## src/rtl/fifo_arb_pkg.sv

```systemverilog
// Shared types and the round-robin search used by the FIFO write arbiter.
// rr_next() walks at most RR_MAX_REQ positions, so requester counts up to 16
// are supported by the helper.
package fifo_arb_pkg;

  typedef enum logic {ARB_IDLE, ARB_GRANT} arb_state_e;

  localparam int RR_MAX_REQ = 16;
  localparam int RR_IDX_W   = 4;

  typedef logic [RR_MAX_REQ-1:0] rr_vec_t;
  typedef logic [RR_IDX_W-1:0]   rr_idx_t;

  // First set bit of valid_vec strictly after 'last', wrapping from max_idx
  // back to 0 explicitly so non power-of-two requester counts work. Returns
  // 'last' when nothing is valid (the caller qualifies with any_req).
  function automatic rr_idx_t rr_next(input rr_idx_t last,
                                      input rr_vec_t valid_vec,
                                      input rr_idx_t max_idx);
    rr_idx_t idx;
    rr_idx_t result;
    logic    found;
    idx    = last;
    result = last;
    found  = 1'b0;
    for (int off = 0; off < RR_MAX_REQ; off++) begin
      if (off <= int'(max_idx)) begin
        idx = (idx == max_idx) ? rr_idx_t'(0) : rr_idx_t'(idx + 1'b1);
        if (!found && valid_vec[idx]) begin
          result = idx;
          found  = 1'b1;
        end
      end
    end
    return result;
  endfunction

endpackage

```

## src/rtl/fifo_wr_arbiter_rr_arbiter.sv

```systemverilog
// Purely combinational round-robin picker: given the request vector and the
// index served last, returns the next index to serve and whether any request
// is pending. Kept standalone so a read-side scheduler can reuse it.
module rr_arbiter
  import fifo_arb_pkg::*;
#(
  parameter int NUM_REQ  = 4,
  parameter int ID_WIDTH = $clog2(NUM_REQ)
) (
  input  logic [NUM_REQ-1:0]  req,
  input  logic [ID_WIDTH-1:0] last_idx,
  output logic [ID_WIDTH-1:0] grant,
  output logic                any_req
);

  rr_vec_t req_ext;
  rr_idx_t next_idx;

  // Zero-pad the request vector up to the width the search helper expects.
  generate
    for (genvar gi = 0; gi < RR_MAX_REQ; gi++) begin : g_req_ext
      if (gi < NUM_REQ) begin : g_used
        assign req_ext[gi] = req[gi];
      end else begin : g_pad
        assign req_ext[gi] = 1'b0;
      end
    end
  endgenerate

  // Rotating priority search starting just after the last served index.
  always_comb begin
    next_idx = rr_next(rr_idx_t'(last_idx), req_ext, rr_idx_t'(NUM_REQ - 1));
  end

  assign grant   = ID_WIDTH'(next_idx);
  assign any_req = |req;

endmodule

```

## src/rtl/fifo_wr_arbiter.sv

```systemverilog
// Shares the write port of a first-word-fall-through FIFO among NUM_REQ
// valid/ready producers. Grants rotate round-robin; each grant lasts up to
// MAX_BURST beats or until the granted producer drops valid. Every grant is
// preceded by a one-cycle arbitration bubble in IDLE.
// Optional build macro FIFO_WR_ARB_TAG_EN: prefixes each written word with
// the source index so the consumer can tell producers apart.
module fifo_wr_arbiter
  import fifo_arb_pkg::*;
#(
  parameter int NUM_REQ    = 4,
  parameter int DATA_WIDTH = 8,
  parameter int MAX_BURST  = 4,
  parameter int ID_WIDTH   = $clog2(NUM_REQ),
`ifdef FIFO_WR_ARB_TAG_EN
  parameter int OUT_WIDTH  = DATA_WIDTH + ID_WIDTH
`else
  parameter int OUT_WIDTH  = DATA_WIDTH
`endif
) (
  input  logic                               clk,
  input  logic                               rst,
  input  logic [NUM_REQ-1:0]                 req_valid_i,
  input  logic [NUM_REQ-1:0][DATA_WIDTH-1:0] req_data_i,
  output logic [NUM_REQ-1:0]                 req_ready_o,
  output logic                               fifo_wen_o,
  output logic [OUT_WIDTH-1:0]               fifo_wdata_o,
  input  logic                               fifo_full_i,
  output logic [ID_WIDTH-1:0]                grant_id_o,
  output logic                               busy_o
);

  localparam int BC_W = $clog2(MAX_BURST + 1);
  localparam logic [BC_W-1:0] LAST_BEAT = BC_W'(MAX_BURST - 1);

  arb_state_e            state_reg, state_next;
  logic [ID_WIDTH-1:0]   grant_reg, grant_next;
  logic [ID_WIDTH-1:0]   last_grant_reg, last_grant_next;
  logic [BC_W-1:0]       beat_cnt_reg, beat_cnt_next;
  logic [ID_WIDTH-1:0]   arb_grant;
  logic                  any_req;
  logic                  sel_valid;
  logic                  accept;
  logic [DATA_WIDTH-1:0] sel_data;

  rr_arbiter #(
    .NUM_REQ  (NUM_REQ),
    .ID_WIDTH (ID_WIDTH)
  ) u_rr (
    .req      (req_valid_i),
    .last_idx (last_grant_reg),
    .grant    (arb_grant),
    .any_req  (any_req)
  );

  // State, grant, rotation pointer and burst counter; reset hands requester 0
  // first priority by pointing last_grant at the highest index.
  always_ff @(posedge clk or posedge rst) begin
    if (rst) begin
      state_reg      <= ARB_IDLE;
      grant_reg      <= '0;
      last_grant_reg <= ID_WIDTH'(NUM_REQ - 1);
      beat_cnt_reg   <= '0;
    end else begin
      state_reg      <= state_next;
      grant_reg      <= grant_next;
      last_grant_reg <= last_grant_next;
      beat_cnt_reg   <= beat_cnt_next;
    end
  end

  // Next-state and handshake logic; the write strobe follows the granted
  // producer's valid combinationally and is blocked while the FIFO is full.
  always_comb begin
    state_next      = state_reg;
    grant_next      = grant_reg;
    last_grant_next = last_grant_reg;
    beat_cnt_next   = beat_cnt_reg;
    req_ready_o     = '0;
    sel_valid       = 1'b0;
    accept          = 1'b0;
    sel_data        = '0;
    case (state_reg)
      ARB_IDLE: begin
        if (any_req) begin
          grant_next = arb_grant;
          state_next = ARB_GRANT;
        end
      end
      ARB_GRANT: begin
        sel_valid              = req_valid_i[grant_reg];
        sel_data               = req_data_i[grant_reg];
        req_ready_o[grant_reg] = !fifo_full_i;
        accept                 = sel_valid && !fifo_full_i;
        // A stalled beat keeps the grant; only a dropped valid or the final
        // beat of the burst hands the port back.
        if (!sel_valid || (accept && beat_cnt_reg == LAST_BEAT)) begin
          state_next      = ARB_IDLE;
          last_grant_next = grant_reg;
          beat_cnt_next   = '0;
        end else if (accept) begin
          beat_cnt_next = beat_cnt_reg + BC_W'(1);
        end
      end
      default: begin
        state_next = ARB_IDLE;
      end
    endcase
  end

  assign fifo_wen_o = accept;
  assign busy_o     = (state_reg == ARB_GRANT);
  assign grant_id_o = grant_reg;

`ifdef FIFO_WR_ARB_TAG_EN
  assign fifo_wdata_o = busy_o ? {grant_reg, sel_data} : '0;
`else
  assign fifo_wdata_o = sel_data;
`endif

endmodule

```

## config.mk

```make
export PLATFORM = asap7
export DESIGN_NAME = fifo_wr_arbiter
export DESIGN_NICKNAME = d
export VERILOG_FILES = /design/src/rtl/fifo_arb_pkg.sv /design/src/rtl/fifo_wr_arbiter_rr_arbiter.sv /design/src/rtl/fifo_wr_arbiter.sv
export SDC_FILE = /design/constraint.sdc
export NUM_CORES = 1
export LEC_CHECK = 0
export BUFFER_PORTS_ARGS = -buffer_cell BUFx2_ASAP7_75t_R
export CAP_MARGIN = 30
export CORE_ASPECT_RATIO = 0.7
export CORE_MARGIN = 0.5
export CORE_UTILIZATION = 51
export CORNER = WC
export CTS_CLUSTER_SIZE = 40
export DETAILED_ROUTE_END_ITERATION = 12
export PLACE_DENSITY = 0.9
export SLEW_MARGIN = 30
export SYNTH_ARGS = -nofsm -noshare
export SYNTH_HDL_FRONTEND = slang
export SYNTH_HIERARCHICAL = 1
export SYNTH_MINIMUM_KEEP_SIZE = 0
export SYNTH_SLANG_ARGS = --single-unit
```

## constraint.sdc

```tcl
# times in ps, capacitances in fF
create_clock -name clk -period 830 [get_ports clk]
set_input_delay 83 -clock clk [delete_from_list [all_inputs] [get_ports clk]]
set_output_delay 83 -clock clk [all_outputs]
set_load 10 [all_outputs]
```

* Word level (Yosys, flattened, before mapping) *
Cells that the tools add are included.

storage, ports and cells
  bits in registers = 8
  input port bits = 39
  output and inout bits = 16
  word-level logic and storage cells = 72

operators by class
  add/sub/neg operators = 5
  magnitude comparators = 6
  equal/unequal tests = 5
  muxes and demuxes = 33
  bitwise operators = 2
  reduce and logical (&&, ||, !) cells = 17

operators by type and width
  kind                                                                number
  less-than comparator 4 x 5 -> 1 bit (second input constant)         4
  binary-select mux 1 bit (select 4 bit)                              4
  binary-select mux 8 bit (select 2 bit)                              1
  two-way mux 4 bit                                                   4
  two-way mux 8 bit                                                   2
  adder 4 x 1 -> 4 bit (second input constant)                        3
  == test 4 x 2 -> 1 bit (second input constant)                      3
  two-way mux 1 bit                                                   12
  two-way mux 3 bit                                                   3
  two-way mux 2 bit                                                   4
  logical AND 1 bit                                                   6
  AND reduction 2 bit                                                 3
  logical NOT 1 bit                                                   5
  AND 4 bit                                                           1
  OR reduction 4 bit                                                  1
  adder 2 x 1 -> 3 bit (second input constant)                        1
  adder 3 x 1 -> 3 bit (second input constant)                        1
  == test 3 x 2 -> 1 bit (second input constant)                      1
  less-than comparator 2 x 3 -> 1 bit (second input constant)         1
  binary-select mux 1 bit (select 2 bit)                              1
  demux 1 bit (select 2 bit)                                          1
  == test 2 bit (second input constant)                               1
  greater-or-equal comparator 2 x 1 -> 1 bit (second input constant)  1
  case mux 1 bit (2 select lines)                                     1
  other kinds (3)                                                     3

* Logic depth before layout (Yosys ltp) *
Gate-level depths: netlist of run 1.

  depth in word-level cells = 14
  gate-level depth with buffers = 6
  mapped depth without buffers = 6

* Modules after synthesis *
Netlist of run 1, hierarchy kept.

modules (own cells, without submodules)
  module           times used  cells each  area each (um^2)  sequential area each (um^2)
  fifo_wr_arbiter  1           121         13.093            3.033
  rr_arbiter       1           15          1.371             0.000

* Worst setup path after synthesis of run 1 *
OpenSTA, ideal clock, no wires.

  path kind = reg-to-output
  start point = reg grant_reg[0] (netlist: grant_id_o[0])
  end point = out fifo_wdata_o[0]
  data arrival time = 355.0 ps
  data required time = 747.0 ps
  path slack = 392.0 ps
  cell stages (with the launch flop) = 7
  path buffers = 3
  cell sequence = DFFASRHQNx1 > INVx2 > BUFx3 > BUFx3 > AO21x1 > OA211x2 > BUFx3

between the ends
  cells in the longest elaborated chain, start to end = 3

RTL lines
  what                                     line                   RTL
  start: declaration                       fifo_wr_arbiter.sv:36  logic [ID_WIDTH-1:0] grant_reg, grant_next;
  start signal: assignment                 fifo_wr_arbiter.sv:65  grant_reg <= grant_next;
  binary-select mux 8 bit (select 2 bit)   fifo_wr_arbiter.sv:91  sel_data = req_data_i[grant_reg];
  two-way mux 8 bit (not written as such)  fifo_wr_arbiter.sv:91
  two-way mux 8 bit                        fifo_wr_arbiter.sv:82  case (state_reg)
  end: declaration                         fifo_wr_arbiter.sv:26  output logic [OUT_WIDTH-1:0] fifo_wdata_o,

No other way between the ends. The select of a mux whose other input is x is not followed.

* Worst setup path in the final report of run 1 *
  start point = reg grant_reg[0] (netlist: grant_id_o[0])
  end point = out fifo_wen_o

between the ends
  cells in the longest elaborated chain, start to end = 4

RTL lines
  what                                     line                   RTL
  binary-select mux 1 bit (select 2 bit)   fifo_wr_arbiter.sv:90  sel_valid = req_valid_i[grant_reg];
  two-way mux 1 bit (not written as such)  fifo_wr_arbiter.sv:90
  logical AND 1 bit                        fifo_wr_arbiter.sv:93  accept = sel_valid && !fifo_full_i;
  two-way mux 1 bit                        fifo_wr_arbiter.sv:82
  end: declaration                         fifo_wr_arbiter.sv:25  output logic fifo_wen_o,

No other way between the ends. The select of a mux whose other input is x is not followed.

==> impl_results.md, run 1 <==
- Status: complete, no violations
- CP top delay family: buffers and inverters
- WL M3: 149 um
- M4 routed WL: approximately 35 um
- Total CTS buffers: 3
- Post-DP HPWL: between 200 and 300 um
- Die H: approximately 5.5 um
- Core ar.: roughly 27 um^2
- Worst Path Max Fanout: 22
- Setup violations, final: 0
- Final clock skew: about 2.8 ps
- DRT iter0 DRCs: 9
- Mapped Cells: about 140
- Io pins: 55
- First-pass GRT wire length: slightly above 500 um
- Htree depth: 1
- Ant diodes: 0
- Worst path required time: roughly 750 ps
- Relative slew slack: 0.451
- Most used cell, CP: BUFx4f
- RePlAce Congestion: 0.482
- M2 Use GR: 0.218
- RSZ-0062 raised after global routing: false
- Die ar.: ~40 um^2
- CTS tree: done
- GRT busiest layer: M2
- Final WL: roughly 320 um
- Filler cells: between 150 and 200
- Post-CTS setup buffers: 0
- Crit-path cells: BUFx4f, BUFx4f, INVx2, AO211x2, OA21x2, AND2x2, BUFx2
- Mean Syn Cell Area: about 0.11 um^2
- Clock transition at path regs: ~23 ps
- Seq/Total Area, Yosys: 0.210
- Ys Warns: 33
- Async SR Flop Fraction: 1.00
- Compound-Gate Fraction of Synth Area: 0.359
- Synth cell types: 24
- # resized after CTS: 0
- Max reg flops: 3
- Global Route M4 Usage: 0.0327
- Max-cap violation count: 0
- GR Overflow Total: 0
- Pleak: 205 nW
- Clock Tree Root: BUFx2
- CP endpoint kind: output pin
- Routed len/inst: 1.45 um
- Core Util, Final: 0.686
- # DRC: 0
- Max Clock Freq: around 1700 MHz
- Share of the synthesized area in the top cell type: 0.210
- Worst path max stage delay: 110 ps
- Fin crit period: about 600 ps
- XOR/XNOR share of the synthesized area: 0
- Fin. Hold Viols: 0
- Gr usage total: 0.104
- Synthesized area: approximately 14 um^2
- Largest family of logic cells by synthesized area: compound AO/OA/AOI/OAI gates
- Slowest stage cell, crit path: DFFASRHQNx1
- Share of layout cells above drive strength 1: 0.602
- Fraction of the mapped netlist area in simple logic gates: 0.287
- Finished Layout Cells: around 220
- Slew Viols, Final: 0
- Number of cell rows: 16
- Reg area: between 3 and 4 um^2
- I/O Buffers: between 50 and 60
- Setup TNS: 0 ps
- Max IR drop VDD: 1650 uV
- Fin nets: 227
- Ys flop type: DFFASRHQNx1
- Power Dens Cells: approximately 7500 nW/um^2
- Grt M3 use: 0.209
- Hold WC Path Type: input pin to async pin
- Cell taking the most area after synthesis: DFFASRHQNx1
- Clock sink count: 8
- Adder-cell area share of the yosys netlist: 0
- Vias in the first global route: 1371
- Tcrit/Tclk final: 0.719
- Area delta synth->final: 29.4%
- Worst skew pair latency: 54 ps
- Slew @ Worst Pin: 176 ps
- 1st-pass router iterations: 3
- Die X: 7.37 um
- #FFs+latches synth: 8
- Footprint of the multi-input gates: about 9.3 um^2
- Worst setup SP type: register
- DR vias: 1380
- M2 wire length: 109 um
- Vias per std cell: 6.33
- Arrival @ worst endpoint: just over 500 ps
- Worst hold slack: between 50 and 60 ps
- CTS max path bufs: 2
- Initial Util: 0.530
- Worst Path Buf+Inv: 4
- Synth top area cells: DFFASRHQNx1 21%, AO21x1 14%, AND2x2 12%
- DP Cell Count: ~210
- Largest net degree at the start of global routing: 24
- Worst Path Class, Setup: register to output pin
- Hold Buf Count CTS: 0
- Overall Power: between 0.1 and 0.15 mW
- Detail Route Antenna Nets: 0
==> power by group <==
| group | internal (mW) | leakage (nW) | switching (mW) |
|---|---|---|---|
| clock network | 0.00287 | 2.83 | 0.00282 |
| registers | 0.0139 | 19.2 | 0.00644 |
| logic | 0.0476 | 183 | 0.0666 |
==> stage by stage <==
step	setup WS (ps)	cell area, um^2
6_report	234	18.7
5_1_grt	218	18.7
4_1_cts	202	18.5
3_5_place_dp	265	18.3
3_3_place_gp	274	18.3
2_1_floorplan	392	14.8
==> area by class of cell <==
| cell class | instances | share of cell area |
|---|---|---|
| flip-flops and latches | 8 | 0.162 |
| multi-input cells | 96 | 0.499 |
| clock buffers | 3 | 0.0117 |
| inverters | 15 | 0.0358 |
| repair buffers | 56 | 0.223 |
| well taps | 32 | 0.0498 |
| tie cells | 8 | 0.0187 |
==> worst reg2reg max path: cells and delay by family, from the launching register on <==
| kind | cells | stage delay, ps |
|---|---|---|
| buffers and inverters | 3 | 147 |
| flip-flops | 1 | 110 |
| AO/OA/AOI/OAI | 4 | 181 |
==> synth_stat cells, types with 2 or more instances <==
| master | instances |
|---|---|
| NOR2x1 | 2 |
| OR3x1 | 3 |
| AO21x1 | 23 |
| OA21x2 | 9 |
| AND2x2 | 20 |
| BUFx2 | 4 |
| AO211x2 | 2 |
| INVx1 | 14 |
| OA211x2 | 10 |
| NAND2x1 | 7 |
| DFFASRHQNx1 | 8 |
| BUFx3 | 11 |
| OR2x2 | 9 |
| AND3x1 | 4 |
==> placed cells by master (no fill, tap or decap) <==
cell type / n
AO32x1: 1
NOR2x1: 2
DFFASRHQNx1: 8
BUFx4f: 2
AOI21x1: 1
AND2x2: 20
OAI22x1: 1
OA211x2: 10
OA21x2: 9
BUFx2: 57
INVx1: 14
AO211x2: 2
AOI22x1: 1
INVx2: 1
OR3x1: 3
OR2x2: 9
OR4x1: 1
AND3x1: 4
AO21x2: 1
AO21x1: 23
NAND2x1: 7
TIEHIx1: 8
OR4x2: 1
==> routing by layer <==
layer,share of wire,vias to the layer above
M6,0,0
M3,0.47,114
M1,-,544
M2,0.34,684
M5,0.066,0
M4,0.11,38
M7,0,-
==> kinds of logic (layout without fill, tap and decap cells) <==
logic type | count (synthesis) | in the layout
AO/OA/AOI/OAI | 49 | 49
AND/OR/NAND/NOR | 47 | 47
buffers and inverters | 31 | 74
other | 1 | 8
flip-flops | 8 | 8
==> worst paths after layout <==
path                            startpoint                end  slack (ps)  cells after the start
min in group clk               fifo_full_i    beat_cnt_reg[0]         100                      3
setup / recovery             grant_id_o[0]         fifo_wen_o         234                      7
setup reg to reg             grant_id_o[0]             busy_o         365                      7
hold reg to reg            beat_cnt_reg[2]    beat_cnt_reg[2]         104                      2
hold / removal                         rst    beat_cnt_reg[0]          51                      2
max in group asynchronous              rst  last_grant_reg[0]         715                      2
Power figures use the tool's default switching activity.
==> inputs of run 2 (changes only) <==
--- a/config.mk
+++ b/config.mk
@@ -9,11 +9,11 @@
 export CAP_MARGIN = 30
 export CORE_ASPECT_RATIO = 0.7
 export CORE_MARGIN = 0.5
-export CORE_UTILIZATION = 51
+export CORE_UTILIZATION = 48
 export CORNER = WC
 export CTS_CLUSTER_SIZE = 40
 export DETAILED_ROUTE_END_ITERATION = 12
-export PLACE_DENSITY = 0.9
+export PLACE_DENSITY = 0.86
 export SLEW_MARGIN = 30
 export SYNTH_ARGS = -nofsm -noshare
 export SYNTH_HDL_FRONTEND = slang
==> constraint.sdc (replaced) <==
# times in ps, capacitances in fF
create_clock -name clk -period 620 [get_ports clk]
set_input_delay 62 -clock clk [delete_from_list [all_inputs] [get_ports clk]]
set_output_delay 62 -clock clk [all_outputs]
set_load 10 [all_outputs]
==> run 2 against run 1 <==
  * Non-clock buffer count stayed put
  * Setup slack worse by 130 ps
  * Via count down 3.0%
  * Routed wire length down 4.4%
  * Die area grew 5.2%
  * Global-route usage fell by 1.0 points
  * Critical endpoint unchanged
==> impl_results.md, run 2 (synthesis results as in run 1) <==
- Pleak: roughly 200 nW
- Worst hold slack: roughly 30 ps
- # resized after CTS: 0
- Worst Path Max Fanout: 22
- Die H: ~5.6 um
- Fin nets: ~230
- Die ar.: between 40 and 50 um^2
- Gr usage total: 0.0934
- Reg-to-Reg Start: grant_id_o[0]
- Clock Tree Root: BUFx2
- I/O Buffers: between 50 and 60
- Worst reg-to-reg setup slack: around 210 ps
- Worst setup SP type: register
- DR vias: between 1000 and 1500
- Detail Route Antenna Nets: 0
- First-pass GRT wire length: around 510 um
- Status: complete, no violations
- Die X: 7.56 um
- DP Cell Count: 215
- Routed len/inst: about 1.4 um
- Worst skew pair latency: 54 ps
- Core ar.: 28.0 um^2
- RSZ-0062 raised after global routing: false
- DP Worst Slack: ~160 ps
- CP endpoint kind: output pin
- Most frequent cells in the layout: 59 x BUFx2, 23 x AO21x1, 20 x AND2x2, 14 x INVx1, 10 x OA211x2
- Final WL: approximately 300 um
- Crit Reg-Reg Endpoint: busy_o
- Power Dens Cells: 9990 nW/um^2
- Fin crit period: 520 ps
- Vias per std cell: 6.14
- Max-cap violation count: 0
- Slew @ Worst Pin: between 100 and 150 ps
- Final clock skew: 2.96 ps
- Vias in the first global route: approximately 1300
- Launch point of the worst path: grant_id_o[0]
- Slew Viols, Final: 0
- DRT iter0 DRCs: 28
- Largest net degree at the start of global routing: 23
- # DRC: 0
- Final worst slack: roughly 100 ps
- Max reg flops: 3
- Fin. Hold Viols: 0
- Commonest non-fill, non-tap cell in the layout: BUFx2
- Hold Buf Count CTS: 0
- R2R depth: 6
- Ant diodes: 0
- Post-DP HPWL: 251 um
- Setup TNS: 0 ps
- 1st-pass router iterations: 4
- Arrival @ worst endpoint: between 400 and 500 ps
- Number of cell rows: 16
- Worst path required time: ~560 ps
- Max Clock Freq: 1920 MHz
- GR Overflow Total: 0
- Finished Layout Cells: approximately 220
- Clock transition at path regs: about 24 ps
- Filler cells: 176
- Total CTS buffers: 3
- CTS max path bufs: 2
- Io pins: 55
- Hold WC Path Type: input pin to async pin
- Relative slew slack: 0.609
- Initial Util: 0.517
- RePlAce Congestion: 0.485
- Max IR drop VDD: about 2000 uV
- Area delta synth->final: 28.8%
- Clock sink count: 8
- CTS tree: done
- Share of layout cells above drive strength 1: 0.602
- Worst Path Class, Setup: register to output pin
- Setup violations, final: 0
- Post-CTS setup buffers: 0
- Htree depth: 1
- Tcrit/Tclk final: 0.839
[run 2: cell types whose count changed in the layout (fill, tap and decap cells not counted)]
cell	before	now
BUFx2	57	59
BUFx4f	2	0
[run 2: report_power, final]
part | internal, mW | total, mW | leakage, nW | switching [mW]
Clock | 0.00384 | 0.00773 | 2.83 | 0.00388
Sequential | 0.0186 | 0.0237 | 19.2 | 0.00512
Combinational | 0.0624 | 0.155 | 181 | 0.0921
[run 2: metrics by stage]
| stage | cell area [um^2] | power, mW | utilization |
|---|---|---|---|
| finish | 18.6 | 0.186 | 0.666 |
| CTS | 18.6 | 0.186 | 0.666 |
| detailed placement | 18.4 | 0.179 | 0.658 |
| global placement | 18.4 | 0.177 | 0.658 |
| floorplan | 14.8 | 0.171 | - |
| global route | 18.6 | 0.192 | 0.666 |
[run 2: cell type report]
type	count	area, um^2	share of cell area
tie	8	0.350	0.0188
inverter	15	0.671	0.0360
sequential	8	3.03	0.163
tap	32	0.933	0.0501
timing repair buffer	56	4.08	0.219
multi-input combinational	96	9.35	0.502
clock buffer	3	0.219	0.0117
[run 2: worst max-delay path by stage]
stage / end / slack (ps) / cells after the start
after floorplan: fifo_wdata_o[0] / 203 / 6
after global placement: fifo_wen_o / 172 / 6
after detailed placement: fifo_wen_o / 163 / 6
after CTS: fifo_wen_o / 100 / 6
after global routing: fifo_wen_o / 85 / 6
final: fifo_wen_o / 100 / 6
[run 2: per-layer routing]
metal	GRT usage	vias to the layer above	routed length [um]
M1	-	544	-
M2	0.200	673	114
M3	0.180	87	132
M4	0.0344	35	33
M5	0.0446	0	21
M6	0	0	0
M7	0	-	0
[run 2: worst max-delay path: stages, from the launching register on]
cell         delay [ps]
DFFASRHQNx1          99
BUFx2                72
AND2x2               50
AO21x1               38
OA21x2               50
AND2x2               37
BUFx2                53
